`src/rtl/useq_pkg.sv`:
```
// Shared definitions for the micro-sequencer: p-field branch encodings and
// the run/halt state type.
package useq_pkg;

    typedef enum logic [3:0] {
        P_SEQ    = 4'd0,
        P_IROP   = 4'd1,
        P_IRMODE = 4'd2,
        P_SW     = 4'd3,
        P_JZ     = 4'd4,
        P_JC     = 4'd5,
        P_CALL   = 4'd6,
        P_RET    = 4'd7,
        P_HALT   = 4'd8
    } p_field_e;

    typedef enum logic {
        ST_RUN  = 1'b0,
        ST_HALT = 1'b1
    } seq_state_e;

endpackage

```
`src/rtl/useq_stack.sv`:
```
// LIFO return-address stack for micro-calls. The top entry is presented
// combinationally; push on full and pop on empty are ignored.
module useq_stack #(
    parameter int DEPTH = 4,
    parameter int WIDTH = 8
) (
    input  logic             clk,
    input  logic             clr_n,
    input  logic             push,
    input  logic             pop,
    input  logic [WIDTH-1:0] din,
    output logic [WIDTH-1:0] top,
    output logic             full,
    output logic             empty
);

    localparam int PTR_W = $clog2(DEPTH + 1);
    localparam int SLOTS = 1 << PTR_W;

    logic [WIDTH-1:0] mem [SLOTS];
    logic [PTR_W-1:0] sp;
    logic [PTR_W-1:0] top_idx;

    assign full    = (sp == PTR_W'(DEPTH));
    assign empty   = (sp == '0);
    assign top_idx = sp - PTR_W'(1);
    assign top     = mem[top_idx];

    always_ff @(posedge clk or negedge clr_n) begin
        if (!clr_n) begin
            sp <= '0;
        end else if (push && !full) begin
            sp <= sp + PTR_W'(1);
        end else if (pop && !empty) begin
            sp <= sp - PTR_W'(1);
        end
    end

    // NOTE: storage has no reset; only the pointer does, so entries are never
    // read before being written.
    always_ff @(posedge clk) begin
        if (push && !full) begin
            mem[sp] <= din;
        end
    end

endmodule

```
`src/rtl/useq_ctrl.sv`:
```
// Micro-sequencer: one-hot phase generator plus micro-address register that
// steps once per micro-cycle, with branch, call/return and halt support.
module useq_ctrl
    import useq_pkg::*;
#(
    parameter int               PHASES      = 2,
    parameter int               UA_W        = 8,
    parameter int               STACK_DEPTH = 4,
    parameter logic [UA_W-1:0]  RESET_UA    = '0
) (
    input  logic              clk,
    input  logic              clr_n,
    input  logic              run,
    input  logic              resume,
    input  logic [UA_W-1:0]   ua,
    input  logic [3:0]        p,
    input  logic [15:0]       ir,
    input  logic              swa,
    input  logic              swb,
    input  logic              flag_z,
    input  logic              flag_c,
    output logic [PHASES-1:0] phase,
    output logic [UA_W-1:0]   uaddr,
    output logic              halted,
    output logic              stk_ovf,
    output logic              stk_unf
);

    seq_state_e        state_q, state_d;
    logic [UA_W-1:0]   uaddr_inc;
    logic [UA_W-1:0]   nxt_uaddr;
    logic              boundary;
    logic              push, pop, halt_req, ovf_set, unf_set;
    logic [UA_W-1:0]   stk_top;
    logic              stk_full, stk_empty;
    logic              unused_ir;

    assign unused_ir = ^ir[9:0];
    assign uaddr_inc = uaddr + UA_W'(1);
    assign halted    = (state_q == ST_HALT);
    // The boundary is the edge that wraps the last phase back to the first.
    assign boundary  = run && (state_q == ST_RUN) && phase[PHASES-1];

    // NOTE: every always_comb output gets a default first so no path can
    // leave one unassigned and infer a latch.
    always_comb begin
        nxt_uaddr = ua;
        push      = 1'b0;
        pop       = 1'b0;
        halt_req  = 1'b0;
        ovf_set   = 1'b0;
        unf_set   = 1'b0;
        case (p)
            P_IROP:   nxt_uaddr[3:0] = ua[3:0] | ir[15:12];
            P_IRMODE: nxt_uaddr[1:0] = ua[1:0] | ir[11:10];
            P_SW:     nxt_uaddr[1:0] = ua[1:0] | {swb, swa};
            P_JZ:     nxt_uaddr = flag_z ? ua : uaddr_inc;
            P_JC:     nxt_uaddr = flag_c ? ua : uaddr_inc;
            P_CALL: begin
                push    = boundary && !stk_full;
                ovf_set = boundary && stk_full;
            end
            P_RET: begin
                nxt_uaddr = stk_empty ? RESET_UA : stk_top;
                pop       = boundary && !stk_empty;
                unf_set   = boundary && stk_empty;
            end
            P_HALT: begin
                nxt_uaddr = uaddr;
                halt_req  = 1'b1;
            end
            default:  nxt_uaddr = ua;
        endcase
    end

    always_comb begin
        state_d = state_q;
        case (state_q)
            ST_RUN:  if (boundary && halt_req) state_d = ST_HALT;
            ST_HALT: if (resume)               state_d = ST_RUN;
            default: state_d = ST_RUN;
        endcase
    end

    // NOTE: sequential state uses non-blocking assignments so every register
    // samples pre-edge values regardless of process ordering.
    always_ff @(posedge clk or negedge clr_n) begin
        if (!clr_n) begin
            state_q <= ST_RUN;
            phase   <= PHASES'(1);
            uaddr   <= RESET_UA;
            stk_ovf <= 1'b0;
            stk_unf <= 1'b0;
        end else begin
            state_q <= state_d;
            if (run && (state_q == ST_RUN)) begin
                phase <= {phase[PHASES-2:0], phase[PHASES-1]};
            end
            if (boundary) begin
                uaddr <= nxt_uaddr;
            end else if (halted && resume) begin
                uaddr <= uaddr_inc;
            end
            stk_ovf <= stk_ovf | ovf_set;
            stk_unf <= stk_unf | unf_set;
        end
    end

    useq_stack #(
        .DEPTH (STACK_DEPTH),
        .WIDTH (UA_W)
    ) u_stack (
        .clk   (clk),
        .clr_n (clr_n),
        .push  (push),
        .pop   (pop),
        .din   (uaddr_inc),
        .top   (stk_top),
        .full  (stk_full),
        .empty (stk_empty)
    );

endmodule

```
`config.mk`:
```
export PLATFORM = asap7
export DESIGN_NAME = useq_ctrl
export DESIGN_NICKNAME = d
export VERILOG_FILES = /design/src/rtl/useq_pkg.sv /design/src/rtl/useq_stack.sv /design/src/rtl/useq_ctrl.sv
export SDC_FILE = /design/constraint.sdc
export NUM_CORES = 1
export LEC_CHECK = 0
export BUFFER_PORTS_ARGS = -buffer_cell BUFx3_ASAP7_75t_R
export CAP_MARGIN = 20
export CORE_ASPECT_RATIO = 1.5
export CORE_UTILIZATION = 35
export CORNER = WC
export CTS_CLUSTER_DIAMETER = 10
export DETAILED_ROUTE_END_ITERATION = 7
export GPL_ROUTABILITY_DRIVEN = 0
export PLACE_DENSITY = 0.66
export SYNTH_ARGS = -nofsm -noshare
export SYNTH_HDL_FRONTEND = slang
export SYNTH_HIERARCHICAL = 1
export SYNTH_MINIMUM_KEEP_SIZE = 0
export SYNTH_SLANG_ARGS = --single-unit
```
`constraint.sdc`:
```
# times in ps, capacitances in fF
create_clock -name clk -period 1090 [get_ports clk]
set_clock_uncertainty 15 [all_clocks]
set_input_delay 109 -clock clk [delete_from_list [all_inputs] [get_ports clk]]
set_output_delay 109 -clock clk [all_outputs]
set_load 2 [all_outputs]
```
# Word level (Yosys, flattened, before mapping)
# Memory sizes are Yosys's and may differ from the RTL's.
# Index checks and enable logic that the tools add are counted.
# totals
memories,1
output_inout_bits,13
ramBits,64
inputBits,36
wordCells,62
latch_bits,0
rom_bits,0
reg_bits,16
# classes
mul,0
shift,0
mux,20
div,0
eq_ne,10
n_addsub,3
reduce_logical,16
magnitude_cmp,0
bitwise,6
# mem_list
name,words,word_bits,read_ports,rd_ports_with_merged_regs,wr,line_no,source
u_stack.mem,8,8,1,0,1,useq_stack.sv:20,logic [WIDTH-1:0] mem [SLOTS];
# ops
op,n
2-to-1 mux 8 bit,5
"== test 4 x 3 -> 1 bit, second input constant",4
case mux 4 bit (4 select lines),1
case mux 2 bit (7 select lines),1
logical AND 1 bit,10
case mux 2 bit (5 select lines),1
2-to-1 mux 1 bit,9
"adder 8 x 1 -> 8 bit, second input constant",1
"== test 4 x 2 -> 1 bit, second input constant",2
2-to-1 mux 3 bit,2
"== test 4 x 1 -> 1 bit, second input constant",1
"== test 4 bit, second input constant",1
OR 2 bit,2
OR 4 bit,1
nonzero test 2 bit,2
"adder 3 x 1 -> 3 bit, second input constant",1
"== test 3 bit, second input constant",1
logical NOT 3 bit,1
"subtractor 3 x 1 -> 3 bit, second input constant",1
logical NOT 1 bit,2
"inequality test 2 bit, second input constant",1
OR 1 bit,2
case mux 1 bit (2 select lines),1
AND reduction 2 bit,1
NOT 1 bit,1

# Logic depth before layout (Yosys ltp)
# Gate-level depths: netlist (run 1).
# depth
word_depth,8
mapped_depth,11
mapped_depth_nobuf,8

# By module
# The synthesis (run 1) kept the hierarchy.
# by_module_without_submodules
mod,area_each_um2,seq_area_each_um2,instances,cells_per_inst
useq_stack,41.611,17.467,1,304
useq_ctrl,17.481,4.928,1,136

# Worst setup path before layout (run 1)
# No wires, ideal clock.
# synth_timing
kind,flip-flop to flip-flop
startpoint,"register state_q, in the netlist halted"
endpoint,memory u_stack.mem[7][4]
t_required_ps,1046.7
arrival_ps,521.2
synth_period_minus_slack_ps,564.5
path_buffers,2
setup_time_ps,28.3
slack_ps,525.5
stages_incl_launch_ff,11
cell_sequence,DFFASRHQNx1 NAND2x1 NOR2x1 BUFx6f AND4x1 AND2x2 INVx1 OR4x1 BUFx3 NAND2x1 OA21x2
# synth_via
elab_chain_cells,8
# synth_lines
element,line_no,source
"start, declared",useq_ctrl.sv:29,"seq_state_e state_q, state_d;"
"start signal, assigned",useq_ctrl.sv:95,state_q <= state_d;
NOT 1 bit,n/a,
logical AND 1 bit (2 in a row),useq_ctrl.sv:42,assign boundary = run && (state_q == ST_RUN) && phase[PHASES-1];
logical AND 1 bit,useq_ctrl.sv:60,push = boundary && !stk_full;
2-to-1 mux 1 bit,useq_ctrl.sv:53,case (p)
named net push,useq_ctrl.sv:33,"logic push, pop, halt_req, ovf_set, unf_set;"
logical AND 1 bit,useq_stack.sv:42,if (push && !full) begin
2-to-1 mux 1 bit,useq_stack.sv:42,
2-to-1 mux 1 bit (not written as such),useq_stack.sv:43,mem[sp] <= din;
"end, declared",useq_stack.sv:20,
# The timed path passes the listed nets, and every way through them passes these cells.

# Worst setup path in the final report (run 1)
# layout_timing
startpoint,"register state_q, in the netlist halted"
endpoint,memory u_stack.mem[6][4]
# Same word-level chain as after synthesis.

==> flow_summary.ini, run 1 <==
[pwr]
power_density_mw_per_mm2 = 3926
pleak_nw = 740.1
vdd_ir_drop_max_uv = 1216

[global_routing]
grt.total_usage = 0.06361
grt_pass1_wl_um = 1874
grt-busiest-layer = M3
globalRoutem4Util = 0.01844
first_global_vias = 3890
grt.overflow.total = 0
m2_usage = 0.1225
groute.layer.m3.usage = 0.1479
grt_max_degree = 29

[run_status]
outcome = completed

[sta]
worst_pin_slew_ps = 244.4
fin_crit_share = 0.6374
timing.final.setup_violations = 0
total_negative_slack_for_setup_checks_ps = 0
maxClockFrequency_mhz = 1439
post-route-worst-setup-slack_ps = 395.2
report.final.slew_viol_count = 0
finalHoldViolations = 0
max_slew_margin = 0.2361
layout_min_cycle_time_ps = 694.8
grt_setup_unrepaired = no

[yosys]
synthesis.yosys.warnings = 34
distinct_cells_synth = 42
synth.avg_cell_area_sq_um = 0.1343
cell_types_with_the_largest_area_share_after_synthesis = DFFHQNx1_ASAP7_75t_R (28%), DFFASRHQNx1_ASAP7_75t_R (10%), AO21x1_ASAP7_75t_R (8.9%)
synth_top_area_cell = DFFHQNx1_ASAP7_75t_R
syn-cell-area_sq_um = 59.09
postSynthCellCount = 440
ys_ff_latch = 72
synth_top_area_frac = 0.2763
synth_seq_area_share = 0.3790

[critical_path]
timing.critical_path.mode_cell = NAND2x1_ASAP7_75t_R
crit_path_end_kind = register
cp.arrival_ps = 751
worstPathMaxFanout = 16
critical_path.cell_chain = NAND2x1 -> NOR2x1 -> AND4x1 -> AND2x2 -> INVx1 -> OR4x1 -> NAND2x1 -> OA21x2
max_stage_delay_ps = 141
path_delay_family = simple AND/OR/NAND/NOR gates
worstPathBufferInverterCount = 1
critical_path.slowest_cell = OR4x1_ASAP7_75t_R
crit-reg2reg-launch = halted
critPathLaunchType = register
required_time_of_the_worst_setup_path_ps = 1146
worst_setup_path_startpoint = halted
timing.setup.critical_path_class = register to register

[routing]
drt_drc_violations_left = 0
wire_per_inst_um = 1.952
drt_first_pass_iters = 4
via_per_inst = 6.753
routed-via-count = 4038
wirelength_um = 1167
drt-initial-drc-count = 70
antenna_violating_nets_post_route = 0

[die]
dieArea_sq_um = 225.9
initial_core_util = 0.3584
core_region_area_sq_um = 164.9
die_y_um = 17.91
std_cell_rows = 58
floorplan.io_pins = 49
fp.dieW_um = 12.61

[cells_and_area]
post_route_cells_drive_above_1_share = 0.3195
most_frequent_standard_cell_in_the_layout_excluding_fill_and_tap_cells = AO21x1_ASAP7_75t_R
layout_common_cells = AO21x1_ASAP7_75t_R (60), DFFHQNx1_ASAP7_75t_R (56), NAND2x1_ASAP7_75t_R (38), BUFx3_ASAP7_75t_R (38), NOR2x1_ASAP7_75t_R (35)
fillerInstances = 809
finish.net_count = 513
antenna-diode-count = 0
syn_to_final_growth_pct = 11.69
multi_input_area_sq_um = 31.39
register_area_sq_um = 22.39

[cts]
postCtsSetupBuffers = 0
clock_pin_slew_worst_setup_and_hold_paths_ps = 37
cts-root-buf = BUFx4_ASAP7_75t_R
cts_max_level = 3
tritoncts.num_buffers = 9
clock_insertion_delay_at_the_later_pin_of_the_skew_report_ps = 93
clock_tree.buffer_depth = 2
tritoncts = built
clock_sinks = 72

[placement]
io_buffer_count = 38
place.detailed.hpwl_um = 892.6
pre_cts_ws_ps = 388.6

[worst_hold_path]
worstHoldStart = resume
min-delay-path-class = primary input to register

[job]
maxCapViolations = 0
==> routing by layer <==
layer | up-vias | routed length [um]
M1 | 1601 | -
M7 | - | 0
M3 | 181 | 654
M6 | 0 | 0
M5 | 0 | 18
M2 | 2242 | 403
M4 | 14 | 90
==> worst reg2reg max path: stages, from the launching register on <==
cell                     delay (ps)
DFFASRHQNx1_ASAP7_75t_R         109
NAND2x1_ASAP7_75t_R              47
NOR2x1_ASAP7_75t_R               92
AND4x1_ASAP7_75t_R               77
AND2x2_ASAP7_75t_R               60
INVx1_ASAP7_75t_R                43
OR4x1_ASAP7_75t_R               141
NAND2x1_ASAP7_75t_R              49
OA21x2_ASAP7_75t_R               40
==> logic make-up after synthesis <==
logic type                after synthesis  synth area share
AOI/OAI and AO/OA                     156            0.2976
xor gates and xnor gates                6           0.01653
buffers and inverters                  64           0.08833
DFF                                    72            0.3790
other                                   2          0.001480
and+or+nand+nor                       140            0.2171
==> worst paths after layout <==
kind,end,slack [ps],cells past startpoint
max in group asynchronous,phase[0],983,2
max reg2reg,u_stack/mem[6][4],395,8
min in group asynchronous,u_stack/sp[1],22,2
max,u_stack/mem[6][4],395,8
min,halted,6,2
min reg2reg,u_stack/mem[2][1],62,1
==> through the flow <==
| stage | power, W | instances | area, sq um | util | hold slack [ps] |
|---|---|---|---|---|---|
| after floorplan | 0.0001835 | 454 | 59.71 | - | 51.16 |
| after global placement | 0.0001946 | 581 | 63.00 | 0.3821 | 62.07 |
| after detailed placement | 0.0001960 | 581 | 63.00 | 0.3821 | 63.04 |
| after CTS | 0.0002597 | 598 | 66.00 | 0.4003 | 3.602 |
| after global routing | 0.0002673 | 598 | 66.00 | 0.4003 | 0.9913 |
| final | 0.0002591 | 598 | 66.00 | 0.4003 | 6.181 |
==> cell usage after synthesis (all sizes together) <==
| library cell | instances |
|---|---|
| BUF | 31 |
| AO221 | 6 |
| AOI221 | 6 |
| AO32 | 5 |
| NAND2 | 38 |
| OR3 | 6 |
| OA31 | 1 |
| AO222 | 1 |
| AND5 | 2 |
| OAI21 | 7 |
| OA211 | 8 |
| NOR2 | 36 |
| OR5 | 4 |
| XOR2 | 2 |
| OA22 | 8 |
| NAND3 | 1 |
| AND4 | 9 |
| OA33 | 1 |
| INV | 33 |
| TIEHI | 2 |
| OR2 | 7 |
| OAI22 | 2 |
| AO21 | 60 |
| OA21 | 34 |
| AND3 | 8 |
| DFFASRHQN | 16 |
| AO31 | 1 |
| AO211 | 2 |
| XNOR2 | 4 |
| AOI21 | 7 |
| AO22 | 7 |
| OR4 | 6 |
| DFFHQN | 56 |
| AND2 | 23 |
==> registers in the layout, summed over array words and instances (netlist names) <==
name,count
u_stack/mem,56
uaddr,8
u_stack/sp,3
phase,2
halted,1
stk_ovf,1
stk_unf,1
==> timing repair <==
item                       4_1_cts  5_1_grt
hold endpoints to repair        12        0
setup endpoints to repair        0        0
gates resized for setup          0        0
hold buffers                     1        0
==> layout make-up <==
type                    instances  area share
multi-input cells             302      0.4756
flip-flops and latches         72      0.3393
repair buffers                 43     0.05589
well taps                     116     0.05125
clock buffers                  14     0.04153
inverters                      33     0.02297
tie cells                      16     0.01060
clock inverters                 2    0.002872
==> power breakdown <==
group	internal [W]	total (W)	leakage, nW	switching (W)
Sequential	0.0000881	0.000102	222	0.0000137
Combinational	0.0000459	0.0000919	459	0.0000455
Clock	0.0000419	0.0000653	58.6	0.0000233
Total	0.000176	0.000259	740	0.0000825
Power figures use the tool's default switching activity.
==> run 2: changes to the inputs <==
- clock period: 1090 -> 640 ps (I/O delays scaled with it)
==> run 2 against run 1 <==
  * Design area up 0.55%
  * Count of clock-buffer cells in the layout fell by 2
  * Sequential share of layout area decreased by 0.19 points
  * Combinational power is 76% higher
  * Critical path depth stayed put
  * Largest power group unchanged
  * Worst setup slack got worse by 330 ps
  * Final cell count increased by 2.2%
  * Global-route usage rose by 0.16 points
  * Sequential power is 68% higher
  * Register-to-register slack worse by 330 ps
  * Core utilization is 0.22 points higher
  * Clock power is 40% higher
  * Critical path type unchanged
==> flow_summary.ini, run 2 (same netlist as run 1, synthesis figures left out) <==
[run_status]
outcome = completed

[cts]
clock_sinks = 72
tritoncts = built
clock_tree.buffer_depth = 2
clock_pin_slew_worst_setup_and_hold_paths_ps = 38
clock_insertion_delay_at_the_later_pin_of_the_skew_report_ps = 93
tritoncts.num_buffers = 9
cts_max_level = 3
ctsResizeCount = 0
cts_hold_buf = 5
cts-root-buf = BUFx4_ASAP7_75t_R
postCtsSetupBuffers = 0

[routing]
drt-initial-drc-count = 84
wirelength_um = 1198
via_per_inst = 6.718
drt_drc_violations_left = 0
wire_per_inst_um = 1.961
antenna_violating_nets_post_route = 0
m3_wirelength_um = 689
drt_first_pass_iters = 4
detail_route_m4_wl_um = 88
routed-via-count = 4105
routedLengthm2_um = 402

[cells_and_area]
fillerInstances = 792
most_frequent_standard_cell_in_the_layout_excluding_fill_and_tap_cells = AO21x1_ASAP7_75t_R
register_area_sq_um = 22.39
reg_top3 = u_stack/mem (56), uaddr (8), u_stack/sp (3)
final_core_utilization = 0.4025
largest_reg_flops = 56
antenna-diode-count = 0
multi_input_area_sq_um = 31.39
max_flop_register = u_stack/mem
syn_to_final_growth_pct = 12.31
finish.net_count = 526
post_route_cells_drive_above_1_share = 0.3374
layout_common_cells = AO21x1_ASAP7_75t_R (60), DFFHQNx1_ASAP7_75t_R (56), BUFx3_ASAP7_75t_R (39), NAND2x1_ASAP7_75t_R (38), NOR2x1_ASAP7_75t_R (35)

[global_routing]
grt_max_degree = 29
first_global_vias = 3963
grt.overflow.total = 0
grt.total_usage = 0.06519
grt_pass1_wl_um = 1921

[critical_path]
critical_path.slowest_cell = OR4x1_ASAP7_75t_R
max_stage_delay_ps = 142
crit_path_end_kind = register
critPathLaunchType = register
required_time_of_the_worst_setup_path_ps = 696
timing.setup.critical_path_class = register to register
ff2ff_setup_slack_ps = 67
cp.arrival_ps = 629
critical_path.cell_chain = NAND2x1 -> NOR2x1 -> INVx1 -> AND2x2 -> INVx1 -> OR4x1 -> NAND2x1 -> OA21x2
worstPathMaxFanout = 16

[worst_hold_path]
min-delay-path-class = primary input to register

[pwr]
pleak_nw = 745.2
share_comb_of_total_power = 0.382
vdd_ir_drop_max_uv = 1934
power_frac_clock = 0.216
total_switching_power_w = 0.0001412
internal-power_w = 0.0002817
share_seq_of_total_power = 0.402
sw_frac_of_total = 0.3334
power_density_mw_per_mm2 = 6383

[job]
maxCapViolations = 0

[die]
initial_core_util = 0.3584
core_region_area_sq_um = 164.9
std_cell_rows = 58
die_y_um = 17.91
fp.dieW_um = 12.61
dieArea_sq_um = 225.9
floorplan.io_pins = 49

[sta]
report.final.slew_viol_count = 0
fin_crit_share = 0.8959
total_negative_slack_for_setup_checks_ps = 0
max_slew_margin = 0.2729
post-route-worst-setup-slack_ps = 66.63
timing.final.setup_violations = 0
worst_pin_slew_ps = 232.7
layout_min_cycle_time_ps = 573.4
maxClockFrequency_mhz = 1744
finalHoldViolations = 0
grt_setup_unrepaired = no

[placement]
place.detailed.hpwl_um = 919.1
io_buffer_count = 38
pre_cts_ws_ps = 76.27
run 2: layer usage:
layer,track usage,part of all wire,vias up
M1,-,-,1628
M4,0.01897,0.073,9
M2,0.1216,0.34,2283
M7,0,0,-
M6,0,0,0
M3,0.1551,0.58,185
M5,0.01697,0.015,0
run 2: per-stage QoR:
stage	instances	hold slack, ps	cell area [sq um]	total power, W
2_1_floorplan	454	6.158	59.71	0.0003120
3_3_place_gp	590	59.33	63.67	0.0003323
3_5_place_dp	590	59.35	63.67	0.0003352
4_1_cts	611	4.155	66.37	0.0004242
5_1_grt	611	3.350	66.37	0.0004366
6_report	611	7.796	66.37	0.0004237
run 2: final timing paths:
kind | depth (start not counted) | start | endpoint
min in group asynchronous | 3 | clr_n | u_stack/sp[1]
max in group asynchronous | 3 | clr_n | phase[0]
max | 8 | u_stack/sp[1] | u_stack/mem[3][0]
min | 4 | resume | halted
max reg2reg | 8 | u_stack/sp[1] | u_stack/mem[3][0]
min reg2reg | 1 | u_stack/mem[2][1] | u_stack/mem[2][1]
run 2: critical path: cells and delay by family, from the launching register on:
family,cells,cell delay (ps)
AOI/OAI and AO/OA,1,39
buffers and inverters,2,51
DFF,1,127
and+or+nand+nor,5,313
run 2: final cells by class:
class	count	area share
well taps	116	0.05097
tie cells	16	0.01054
repair buffers	56	0.07008
inverters	33	0.02285
flip-flops and latches	72	0.3374
clock buffers	12	0.03010
clock inverters	4	0.005053
multi-input cells	302	0.4730
run 2: power by group through the flow:
stage	logic, W	clock network, W	registers (W)
floorplan	0.000139	0	0.000173
global placement	0.000158	0	0.000174
detailed placement	0.000160	0	0.000175
CTS	0.000161	0.0000921	0.000171
global route	0.000169	0.0000954	0.000172
finish	0.000162	0.0000914	0.000171
==> run 3: changes to the inputs <==
- CAP_MARGIN: 20 -> not set
- CORE_MARGIN: not set -> 2
==> run 3 against run 2 <==
  * Sequential power is essentially flat
  * Global-route usage is 1.4 points lower
  * Clock power decreased by 31%
==> flow_summary.ini, run 3 (same netlist as run 1, synthesis figures left out) <==
[cts]
clock_insertion_delay_at_the_later_pin_of_the_skew_report_ps = 92
clock_tree.buffer_depth = 2
cts-root-buf = BUFx4_ASAP7_75t_R
clock_sinks = 72
tritoncts.num_buffers = 9
clock_pin_slew_worst_setup_and_hold_paths_ps = 36
tritoncts = built
postCtsSetupBuffers = 0
cts_max_level = 3

[cells_and_area]
finish.net_count = 526
most_frequent_standard_cell_in_the_layout_excluding_fill_and_tap_cells = AO21x1_ASAP7_75t_R
multi_input_area_sq_um = 31.39
syn_to_final_growth_pct = 11.00
antenna-diode-count = 0
largest_reg_flops = 56
max_flop_register = u_stack/mem
register_area_sq_um = 22.39
post_route_cells_drive_above_1_share = 0.3374
layout_common_cells = AO21x1_ASAP7_75t_R (60), DFFHQNx1_ASAP7_75t_R (56), NAND2x1_ASAP7_75t_R (38), BUFx3_ASAP7_75t_R (38), NOR2x1_ASAP7_75t_R (35)
fillerInstances = 833
reg_top3 = u_stack/mem (56), uaddr (8), u_stack/sp (3)

[routing]
drt_first_pass_iters = 4
drt-initial-drc-count = 84
via_per_inst = 6.689
wirelength_um = 1210
routed-via-count = 4087
wire_per_inst_um = 1.980
antenna_violating_nets_post_route = 0
drt_drc_violations_left = 0

[global_routing]
grt.overflow.total = 0
first_global_vias = 3875
grt_max_degree = 29
grt_pass1_wl_um = 1941
grt.total_usage = 0.05143

[sta]
grt_setup_unrepaired = no
max_slew_margin = 0.3146
worst_pin_slew_ps = 219.3
finalHoldViolations = 0
minimum_hold_slack_ps = 8.973
maxClockFrequency_mhz = 1634
layout_min_cycle_time_ps = 611.9
fin_crit_share = 0.9561
timing.final.setup_violations = 0
report.final.slew_viol_count = 0
total_negative_slack_for_setup_checks_ps = 0

[placement]
io_buffer_count = 38
place.detailed.hpwl_um = 941

[critical_path]
timing.reg2reg.worst_path_depth = 8
cp.arrival_ps = 666
timing.setup.critical_path_class = register to register
worstPathMaxFanout = 16
required_time_of_the_worst_setup_path_ps = 695
critPathLaunchType = register
crit_path_end_kind = register

[die]
dieArea_sq_um = 290.9
die_y_um = 19.91
floorplan.io_pins = 49
std_cell_rows = 58
initial_core_util = 0.3584
core_region_area_sq_um = 164.9
fp.dieW_um = 14.61

[run_status]
outcome = completed

[pwr]
pleak_nw = 727.0
power.total_w = 0.0003943
vdd_ir_drop_max_uv = 1595
power_density_mw_per_mm2 = 6011

[worst_hold_path]
min-delay-path-class = primary input to async pin

[job]
maxCapViolations = 0
## run 3: layout make-up
type	instances	area share
inverter	33	0.02312
clock inverter	5	0.006001
clock buffer	11	0.01689
tap	116	0.05157
tie	16	0.01067
timing repair buffer	56	0.07179
multi-input combinational	302	0.4786
sequential	72	0.3414
## run 3: critical path, stage by stage, from the launching register on
cell and delay [ps]:
DFFASRHQNx1_ASAP7_75t_R 109, NAND2x1_ASAP7_75t_R 49, NOR2x1_ASAP7_75t_R 29, AND4x1_ASAP7_75t_R 54, AND2x2_ASAP7_75t_R 61, INVx1_ASAP7_75t_R 46, OR4x1_ASAP7_75t_R 140, NAND2x1_ASAP7_75t_R 41
OA21x2_ASAP7_75t_R 40
## run 3: metrics by stage
stage / instance area, sq um / utilization / setup WS, ps / cells
after floorplan: 59.71 / - / 75.53 / 454
after global placement: 63.73 / 0.3865 / 43.19 / 590
after detailed placement: 63.73 / 0.3865 / 36.88 / 590
after CTS: 65.60 / 0.3978 / 31.53 / 611
after global routing: 65.60 / 0.3978 / 6.940 / 611
final: 65.60 / 0.3978 / 28.11 / 611
## run 3: routing by layer
metal	part of all wire	wire, um	GRT usage
M6	0	0	0
M3	0.55	665	0.1171
M5	0.017	21	0.01492
M7	0	0	0
M4	0.090	109	0.02307
M2	0.34	412	0.09272
## run 3: final timing paths
| check | slack (ps) | endpoint | start |
|---|---|---|---|
| worst max-delay path | 28 | u_stack/mem[6][3] | halted |
| worst min-delay path | 9 | u_stack/sp[0] | clr_n |
| worst max register to register | 28 | u_stack/mem[6][3] | halted |
| worst min register to register | 62 | u_stack/mem[2][5] | u_stack/mem[2][5] |
| max in group asynchronous | 533 | phase[0] | clr_n |
| min in group clk | 10 | halted | resume |
## run 3: timing repair
item                                   4_1_cts  5_1_grt
resized for setup                            0        0
hold buffers                                 5        0
endpoints found under the hold margin       18        0
## run 3: power by group
| group | switching, W | internal (W) | total, W | leakage, nW |
|---|---|---|---|---|
| Clock | 0.0000368 | 0.0000260 | 0.0000629 | 23.7 |
| Sequential | 0.0000196 | 0.000150 | 0.000170 | 222 |
| Combinational | 0.0000812 | 0.0000797 | 0.000161 | 481 |
